$ cat config.mk
export PLATFORM = asap7
export DESIGN_NAME = pipe_stage_reg
export DESIGN_NICKNAME = d
export VERILOG_FILES = /design/src/rtl/pipe_stage_reg.sv
export SDC_FILE = /design/constraint.sdc
export NUM_CORES = 1
export LEC_CHECK = 0
export BUFFER_PORTS_ARGS = -buffer_cell BUFx2_ASAP7_75t_R
export CAP_MARGIN = 20
export CORE_MARGIN = 3
export CORE_UTILIZATION = 45
export CORNER = WC
export CTS_CLUSTER_SIZE = 40
export DETAILED_ROUTE_END_ITERATION = 10
export MAX_ROUTING_LAYER = M5
export PLACE_DENSITY = 0.73
export SLEW_MARGIN = 20
export SYNTH_ARGS = -nofsm -noshare
export SYNTH_HDL_FRONTEND = slang
export SYNTH_SLANG_ARGS = --single-unit
export TNS_END_PERCENT = 50
$ cat constraint.sdc
# times in ps, capacitances in fF
create_clock -name clk -period 541 [get_ports clk]
set_clock_uncertainty 20 [all_clocks]
set_input_delay 81.15 -clock clk [delete_from_list [all_inputs] [get_ports clk]]
set_output_delay 81.15 -clock clk [all_outputs]
set_load 5 [all_outputs]
$ cat src/rtl/pipe_stage_reg.sv
// Pipeline-stage register between core stages: pass, hold, bubble and flush
// of an opaque payload, with saturating bubble/hold performance counters.

module pipe_sat_cnt #(
    parameter int CNT_W = 16
) (
    input  logic             clk,
    input  logic             rst,
    input  logic             clr,
    input  logic             inc,
    output logic [CNT_W-1:0] cnt
);
    always_ff @(posedge clk) begin
        if (rst || clr)
            cnt <= '0;
        else if (inc && (cnt != {CNT_W{1'b1}}))
            cnt <= cnt + 1'b1;
    end
endmodule

module pipe_stage_reg #(
    parameter int                  DATA_W    = 64,
    parameter int                  STALL_W   = 6,
    parameter int                  STAGE_IDX = 2,
    parameter logic [DATA_W-1:0]   NOP_VALUE = {DATA_W{1'b0}},
    parameter int                  CNT_W     = 16
) (
    input  logic               clk,
    input  logic               rst,
    input  logic [STALL_W-1:0] ctrl_stall,
    input  logic               flush,
    input  logic [DATA_W-1:0]  in_data,
    input  logic               in_valid,
    output logic [DATA_W-1:0]  out_data,
    output logic               out_valid,
    input  logic               cnt_clr,
    output logic [CNT_W-1:0]   bubble_cnt,
    output logic [CNT_W-1:0]   hold_cnt
);
    logic up_stall;
    logic dn_stall;
    logic bubble;
    logic hold;

    assign up_stall = ctrl_stall[STAGE_IDX];

    // The last stage has no downstream stall bit; it can only bubble, never hold.
    generate
        if (STAGE_IDX >= STALL_W - 1) begin : g_top
            assign dn_stall = 1'b0;
        end else begin : g_mid
            assign dn_stall = ctrl_stall[STAGE_IDX+1];
        end
    endgenerate

    assign bubble = !flush && up_stall && !dn_stall;
    assign hold   = !flush && up_stall &&  dn_stall;

    // up_stall=0 always passes, even if downstream is stalled, so data is never dropped.
    always_ff @(posedge clk) begin
        if (rst || flush || bubble) begin
            out_data  <= NOP_VALUE;
            out_valid <= 1'b0;
        end else if (!up_stall) begin
            out_data  <= in_data;
            out_valid <= in_valid;
        end
    end

    pipe_sat_cnt #(.CNT_W(CNT_W)) u_bubble_cnt (
        .clk (clk),
        .rst (rst),
        .clr (cnt_clr),
        .inc (bubble),
        .cnt (bubble_cnt)
    );

    pipe_sat_cnt #(.CNT_W(CNT_W)) u_hold_cnt (
        .clk (clk),
        .rst (rst),
        .clr (cnt_clr),
        .inc (hold),
        .cnt (hold_cnt)
    );
endmodule

$ cat asap7_excerpts/config.mk
# From asap7/config.mk (excerpt)
# A value set with ?= is a default, which the design's own settings replace.
export DONT_USE_CELLS          = *x1p*_ASAP7* *xp*_ASAP7*
export DONT_USE_CELLS          += SDF* ICG*
export MIN_ROUTING_LAYER       ?= M2
export MIN_CLK_ROUTING_LAYER   ?= M4
export MAX_ROUTING_LAYER       ?= M7
$ cat asap7_excerpts/tech.lef
# From asap7/lef/asap7_tech_1x_201209.lef (excerpt)
LAYER M2
  TYPE ROUTING ;
  DIRECTION HORIZONTAL ;
  WIDTH 0.018 ;
  PITCH 0.045 0.036 ;
END M2
LAYER M3
  TYPE ROUTING ;
  DIRECTION VERTICAL ;
  PITCH 0.036 ;
  WIDTH 0.018 ;
END M3
LAYER M4
  TYPE ROUTING ;
  DIRECTION HORIZONTAL ;
  PITCH 0.048 ;
  WIDTH 0.024 ;
END M4
LAYER M5
  TYPE ROUTING ;
  DIRECTION VERTICAL ;
  PITCH 0.048 ;
  WIDTH 0.024 ;
END M5
LAYER M6
  TYPE ROUTING ;
  DIRECTION HORIZONTAL ;
  PITCH 0.064 ;
  WIDTH 0.032 ;
END M6
LAYER M7
  TYPE ROUTING ;
  DIRECTION VERTICAL ;
  PITCH 0.064 ;
  WIDTH 0.032 ;
  TYPE ROUTING ;
  DIRECTION VERTICAL ;
END M7
# From asap7/lef/asap7sc7p5t_28_R_1x_220121a.lef (excerpt)
SITE asap7sc7p5t
  CLASS CORE ;
  SIZE 0.054 BY 0.270 ;
END asap7sc7p5t
$ cat asap7_excerpts/setRC.tcl
# From asap7/setRC.tcl (excerpt)
# kohm/um and fF/um, for estimates until the routed wires are extracted.
set_layer_rc -layer M2 -resistance 4.62311E-02 -capacitance 1.84542E-01
set_layer_rc -layer M3 -resistance 3.63251E-02 -capacitance 1.53955E-01
set_layer_rc -layer M4 -resistance 2.03083E-02 -capacitance 1.89434E-01
set_layer_rc -layer M5 -resistance 1.93005E-02 -capacitance 1.71593E-01
set_layer_rc -layer M6 -resistance 1.18619E-02 -capacitance 1.76146E-01
set_layer_rc -layer M7 -resistance 1.25311E-02 -capacitance 1.47030E-01
set_wire_rc -signal -resistance 3.23151E-02 -capacitance 1.73323E-01
set_wire_rc -clock -resistance 5.13971E-02 -capacitance 1.44549E-01
$ cat asap7_excerpts/cells.lib
/* An excerpt, not the whole library; the values are those that the flow read. Cells: for some kinds
   of gate, the type with the most instances after synthesis. It also covers part of the worst setup
   path after layout. Delay tables are given for some arcs of that path, cut to the rows and columns
   near its slews and loads. Units and nominal conditions, the same in each file, are given once.
   Everything else is left out. */
/* asap7/lib/NLDM/asap7sc7p5t_AO_RVT_SS_nldm_211120.lib.gz */
library (asap7sc7p5t_AO_RVT_SS_nldm_211120) {
  delay_model : table_lookup;
  capacitive_load_unit (1,ff);
  leakage_power_unit : "1pW";
  time_unit : "1ps";
  voltage_unit : "1V";
  input_threshold_pct_fall : 50;
  input_threshold_pct_rise : 50;
  nom_temperature : 100;
  nom_voltage : 0.63;
  output_threshold_pct_fall : 50;
  output_threshold_pct_rise : 50;
  slew_lower_threshold_pct_fall : 10;
  slew_lower_threshold_pct_rise : 10;
  slew_upper_threshold_pct_fall : 90;
  slew_upper_threshold_pct_rise : 90;
  operating_conditions (PVT_0P63V_100C) {
    process : 1;
    temperature : 100;
    voltage : 0.63;
  }
  lu_table_template (delay_template_7x7_x1) {
    variable_1 : input_net_transition;
    variable_2 : total_output_net_capacitance;
  }
  cell (AOI21x1_ASAP7_75t_R) {
    area : 0.11664;
    pin (Y) {
      direction : output;
      function : "(!A1 * !B) + (!A2 * !B)";
      timing () {
        related_pin : "A2";
        timing_sense : negative_unate;
        timing_type : combinational;
        cell_rise (delay_template_7x7_x1) {
          index_1 ("20, 40");
          index_2 ("0.36, 0.72");
          values ( \
            "16.424, 18.8221", \
            "19.9613, 22.8421" \
          );
        }
      }
    }
    pin (A1) {
      direction : input;
      capacitance : 1.02945;
      rise_capacitance : 1.02081;
      fall_capacitance : 1.02945;
    }
    pin (A2) {
      direction : input;
      capacitance : 0.885352;
      rise_capacitance : 0.885352;
      fall_capacitance : 0.883103;
    }
    pin (B) {
      direction : input;
      capacitance : 1.06635;
      rise_capacitance : 1.06635;
      fall_capacitance : 1.06424;
    }
  }
}
/* asap7/lib/NLDM/asap7sc7p5t_INVBUF_RVT_SS_nldm_220122.lib.gz */
library (asap7sc7p5t_INVBUF_RVT_SS_nldm_211120) {
  cell (BUFx2_ASAP7_75t_R) {
    area : 0.0729;
    leakage_power () {
      value : 1885.9;
    }
    pin (Y) {
      direction : output;
      function : "A";
    }
    pin (A) {
      direction : input;
      capacitance : 0.5065;
      rise_capacitance : 0.5065;
      fall_capacitance : 0.506375;
    }
  }
  cell (INVx1_ASAP7_75t_R) {
    area : 0.04374;
    leakage_power () {
      value : 707.158;
    }
    pin (Y) {
      direction : output;
      function : "!A";
    }
    pin (A) {
      direction : input;
      capacitance : 0.578766;
      rise_capacitance : 0.578766;
      fall_capacitance : 0.578112;
    }
  }
}
/* asap7/lib/NLDM/asap7sc7p5t_SEQ_RVT_SS_nldm_220123.lib */
library (asap7sc7p5t_SEQ_RVT_SS_nldm_220123) {
  lu_table_template (delay_template_7x7) {
    variable_1 : input_net_transition;
    variable_2 : total_output_net_capacitance;
  }
  cell (DFFHQNx1_ASAP7_75t_R) {
    area : 0.2916;
    leakage_power () {
      value : 3148.24;
    }
    pin (QN) {
      direction : output;
      function : "IQN";
      timing () {
        related_pin : "CLK";
        timing_sense : non_unate;
        timing_type : rising_edge;
        cell_fall (delay_template_7x7) {
          index_1 ("40, 80");
          index_2 ("1.44, 2.88, 5.76");
          values ( \
            "89.5065, 102.591, 121.647", \
            "100.137, 113.216, 132.27" \
          );
        }
      }
    }
    pin (CLK) {
      direction : input;
      capacitance : 0.446638;
      rise_capacitance : 0.446567;
      fall_capacitance : 0.446638;
    }
    pin (D) {
      direction : input;
      capacitance : 0.524726;
      rise_capacitance : 0.524726;
      fall_capacitance : 0.518657;
    }
    ff (IQN,IQNN) {
      clocked_on : "CLK";
      next_state : "!D";
    }
  }
}
/* asap7/lib/NLDM/asap7sc7p5t_SIMPLE_RVT_SS_nldm_211120.lib.gz */
library (asap7sc7p5t_SIMPLE_RVT_SS_nldm_211120) {
  lu_table_template (delay_template_7x7_x1) {
    variable_1 : input_net_transition;
    variable_2 : total_output_net_capacitance;
  }
  cell (OR2x6_ASAP7_75t_R) {
    area : 0.17496;
    pin (Y) {
      direction : output;
      function : "(A) + (B)";
      timing () {
        related_pin : "B";
        timing_sense : positive_unate;
        timing_type : combinational;
        cell_fall (delay_template_7x7_x1) {
          index_1 ("20, 40, 80");
          index_2 ("2.88, 5.76");
          values ( \
            "43.0826, 47.4323", \
            "48.0145, 52.3541", \
            "56.7041, 61.1636" \
          );
        }
      }
    }
    pin (A) {
      direction : input;
      capacitance : 0.949366;
      rise_capacitance : 0.949366;
      fall_capacitance : 0.948624;
    }
    pin (B) {
      direction : input;
      capacitance : 0.935059;
      rise_capacitance : 0.919841;
      fall_capacitance : 0.935059;
    }
  }
  cell (OR3x1_ASAP7_75t_R) {
    area : 0.08748;
    pin (Y) {
      direction : output;
      function : "(A) + (B) + (C)";
      timing () {
        related_pin : "C";
        timing_sense : positive_unate;
        timing_type : combinational;
        cell_fall (delay_template_7x7_x1) {
          index_1 ("20, 40");
          index_2 ("0.72, 1.44, 2.88");
          values ( \
            "46.2898, 51.8108, 60.8392", \
            "49.9615, 55.4759, 64.4735" \
          );
        }
      }
    }
    pin (A) {
      direction : input;
      capacitance : 0.549179;
      rise_capacitance : 0.549179;
      fall_capacitance : 0.548439;
    }
    pin (B) {
      direction : input;
      capacitance : 0.510903;
      rise_capacitance : 0.504309;
      fall_capacitance : 0.510903;
    }
    pin (C) {
      direction : input;
      capacitance : 0.511424;
      rise_capacitance : 0.50249;
      fall_capacitance : 0.511424;
    }
  }
  cell (OR5x1_ASAP7_75t_R) {
    area : 0.11664;
    pin (Y) {
      direction : output;
      function : "(A) + (B) + (C) + (D) + (E)";
      timing () {
        related_pin : "B";
        timing_sense : positive_unate;
        timing_type : combinational;
        cell_fall (delay_template_7x7_x1) {
          index_1 ("40, 80");
          index_2 ("1.44, 2.88, 5.76, 11.52");
          values ( \
            "76.8357, 87.997, 106.074, 137.014", \
            "84.7961, 96.0187, 114.054, 145.009" \
          );
        }
      }
      timing () {
        related_pin : "C";
        timing_sense : positive_unate;
        timing_type : combinational;
        cell_fall (delay_template_7x7_x1) {
          index_1 ("10, 20, 40");
          index_2 ("1.44, 2.88, 5.76");
          values ( \
            "75.3588, 86.5638, 104.606", \
            "77.1945, 88.3659, 106.487", \
            "80.5999, 91.7795, 109.844" \
          );
        }
      }
    }
    pin (A) {
      direction : input;
      capacitance : 0.483058;
      rise_capacitance : 0.483058;
      fall_capacitance : 0.480976;
    }
    pin (B) {
      direction : input;
      capacitance : 0.434739;
      rise_capacitance : 0.428503;
      fall_capacitance : 0.434739;
    }
    pin (C) {
      direction : input;
      capacitance : 0.433194;
      rise_capacitance : 0.425076;
      fall_capacitance : 0.433194;
    }
    pin (D) {
      direction : input;
      capacitance : 0.434474;
      rise_capacitance : 0.424912;
      fall_capacitance : 0.434474;
    }
    pin (E) {
      direction : input;
      capacitance : 0.47167;
      rise_capacitance : 0.461119;
      fall_capacitance : 0.47167;
    }
  }
}
Cells and area after synthesis, for the excerpt's cell types:

Instances and area
* INVx1: number 102, area of all instances 4.461 sq um
* DFFHQNx1: number 97, area of all instances 28.285 sq um
* BUFx2: number 94, area of all instances 6.853 sq um
* OR3x1: number 11, area of all instances 0.962 sq um
* OR5x1: number 5, area of all instances 0.583 sq um
* AOI21x1: number 2, area of all instances 0.233 sq um
* OR2x6: number 1, area of all instances 0.175 sq um
* types not in the excerpt (22): number 231, area of all instances 24.334 sq um
* total: number 543, area of all instances 65.887 sq um

Cell delays on the worst setup path of the routed design:

Extracted parasitics: loads include the wires, and delays are computed at the effective capacitance, not at the whole load.

* path type: flip-flop to flip-flop
* launch clock arrival: 94.6 ps

Arc by arc
* DFFHQNx1: pins CLK -> QN, transitions rise -> fall, input wire delay 0.0 ps, input transition 40.1 ps, output load 3.74 fF, arc delay 108.2 ps, output arrival 202.7 ps
* OR5x1: pins B -> Y, transitions fall -> fall, input wire delay 0.1 ps, input transition 64.6 ps, output load 4.32 fF, arc delay 101.8 ps, output arrival 304.6 ps
* OR2x6: pins B -> Y, transitions fall -> fall, input wire delay 0.4 ps, input transition 66.1 ps, output load 3.68 fF, arc delay 54.8 ps, output arrival 359.8 ps
* OR5x1: pins C -> Y, transitions fall -> fall, input wire delay 0.3 ps, input transition 20.3 ps, output load 1.73 fF, arc delay 79.4 ps, output arrival 439.5 ps
* OR3x1: pins C -> Y, transitions fall -> fall, input wire delay 0.2 ps, input transition 38.0 ps, output load 1.03 fF, arc delay 51.9 ps, output arrival 491.6 ps
* AOI21x1: pins A2 -> Y, transitions fall -> rise, input wire delay 0.1 ps, input transition 22.9 ps, output load 0.63 fF, arc delay 18.8 ps, output arrival 510.5 ps

* data arrival time: 510.5 ps
* required time: 594.5 ps
* setup slack: 83.9 ps

==> reports/summary.txt <==
outcome -> finished clean
setup_tns -> 0 ps
top cell type by total area after synthesis -> DFFHQNx1
Iter 0 DRT Violations -> 104
Setup crit start kind -> register
setup slack at placement -> 90.5 ps
Vias -> 4586
cell leakage power -> 1030 nW
Max Cap Viol -> 0
WL final -> 1640 um
PostCTS Resize Cnt -> 0
pwr/cell area -> 4040 mW/mm2
Reg clk slew, reported paths -> 40 ps
fin worst setup slack -> 83.9 ps
clk buf depth -> 2
crit-path max FO -> 6
HP Start -> cnt_clr
Initial Util -> 0.471
Worst Setup SP -> u_bubble_cnt.cnt[1]$_SDFFE_PP0P_
TritonCTS Buffers -> 9
largest net degree at the start of global routing -> 66
crit end category -> register
Synth Instances -> 543
fmax -> 2190 MHz
Tightest Hold Check Type -> primary input to register
Die ar. -> 328 um2
Layout area overhead -> 14.9%
Core Area -> 140 um2
net count after synthesis -> 618
period utilisation layout -> 0.845
post-route ant nets -> 0
nets -> 707
share of layout cells above drive strength 1 -> 0.571
min cycle time layout -> 457 ps
routed vias/inst -> 6.35
Non-Filler Instances -> 722
ant diodes -> 0
first-pass GRT wire length -> 2380 um
most frequent cells in the layout -> BUFx2, INVx1, DFFHQNx1
final hold slack -> 7.23 ps
CTS H-tree depth -> 3
die width -> 18.1 um
RSZ-0062 raised after global routing -> false
PortBufs -> 167
DP Cell Count -> 707
reg2reg start -> u_bubble_cnt.cnt[1]$_SDFFE_PP0P_
peak supply drop -> 1.65 mV
clock net sink count -> 97
DRC violations left -> 0
post-synth top area share -> 0.429
Setup Buffers After CTS -> 0
top post-synthesis cells by area -> DFFHQNx1, OA211x2, BUFx2
most common cell after layout, fill and taps aside -> BUFx2
Worst EP arrival -> 511 ps
chip height -> 18.1 um
synthesized flop and latch total -> 97
Slew Viols, Final -> 0
total power -> 0.306 mW
TritonCTS clock tree -> built
vias in the first global route -> 4412
Seq/Total Area, Yosys -> 0.429
Crit Path Class -> register to register
all-layer global routing usage -> 0.0762
Final setup viols -> 0
WL per Instance -> 2.27 um
clock latency on the worst-skew pair -> 95 ps
Yosys warning total -> 1
1st-pass router iterations -> 4
row count -> 43
mean post-synth cell area -> 0.121 um2
hold_buf cts -> 0
dpl hpwl -> 1290 um
Ports -> 172
root buf cell -> BUFx4
overflow left after global routing -> 0
final hold viol count -> 0
Netlist cell types -> 29
Post-Syn Area -> 65.9 um2
Required @ worst endpoint -> 594 ps
Rel. slew slack -> 0.323
GP Congestion -> 0.569
worst slew pin tran -> 217 ps
-- sequential cells by signal, indices dropped and copies added, names as in the netlist --
name,cells
out_data,64
out_valid,1
u_bubble_cnt.cnt,16
u_hold_cnt.cnt,16
-- metal layers --
| layer | part of all wire | wire [um] | up-vias | GRT usage |
|---|---|---|---|---|
| M1 | - | - | 1844 | - |
| M2 | 0.39 | 642 | 2308 | 0.127 |
| M3 | 0.39 | 634 | 336 | 0.0969 |
| M4 | 0.13 | 217 | 98 | 0.0337 |
| M5 | 0.086 | 141 | 0 | 0.0322 |
| M6 | 0 | 0 | 0 | - |
| M7 | 0 | 0 | - | - |
-- worst max-delay path, stage by stage, from the launching register on --
cell and delay, ps:
DFFHQNx1 108, OR5x1 102, OR2x6 55, OR5x1 79
OR3x1 52, AOI21x1 19
-- cells in the mapped netlist, drive strengths merged --
cell,number
NAND2,7
AND2,15
AO21,3
OR4,13
XNOR2,15
AOI21,2
BUF,95
DFFHQN,97
INV,102
AND5,3
AND4,2
NOR3,2
AND3,11
NOR2,7
OAI21,7
OA211,70
OR5,6
OR2,71
OA21,3
OR3,11
AOI211,1
-- power by group --
part	total, mW	internal [mW]	switching (mW)
Combinational	0.0442	0.0205	0.0229
Clock	0.0882	0.0362	0.0520
Sequential	0.173	0.172	0.00133
Total	0.306	0.228	0.0763
-- through the flow --
step / util / area, um2
floorplan: - / 65.9
global placement: 0.531 / 74.2
detailed placement: 0.531 / 74.2
CTS: 0.542 / 75.7
global route: 0.542 / 75.7
finish: 0.542 / 75.7
-- path summary, 6_finish.rpt --
kind	slack, ps	to	cells past startpoint
setup / recovery	84	u_bubble_cnt.cnt[15]$_SDFFE_PP0P_	5
hold / removal	7	u_bubble_cnt.cnt[15]$_SDFFE_PP0P_	3
setup reg to reg	84	u_bubble_cnt.cnt[15]$_SDFFE_PP0P_	5
hold reg to reg	64	u_bubble_cnt.cnt[7]$_SDFFE_PP0P_	1
-- logic make-up after synthesis --
logic type	Yosys count	share of synthesized area
buf+inv	197	0.173
simple gates	148	0.209
flops	97	0.429
compound gates	86	0.151
xor+xnor	15	0.0372
-- final cells by class --
cell class | count | area [um2]
multi-input cells | 249 | 26.2
clock buffers | 13 | 1.39
inverters | 102 | 4.48
fillers | 729 | 64.1
repair buffers | 173 | 12.7
clock inverters | 2 | 0.146
well taps | 86 | 2.51
flip-flops and latches | 97 | 28.3
Note: power is estimated with default switching activity, not from simulation.
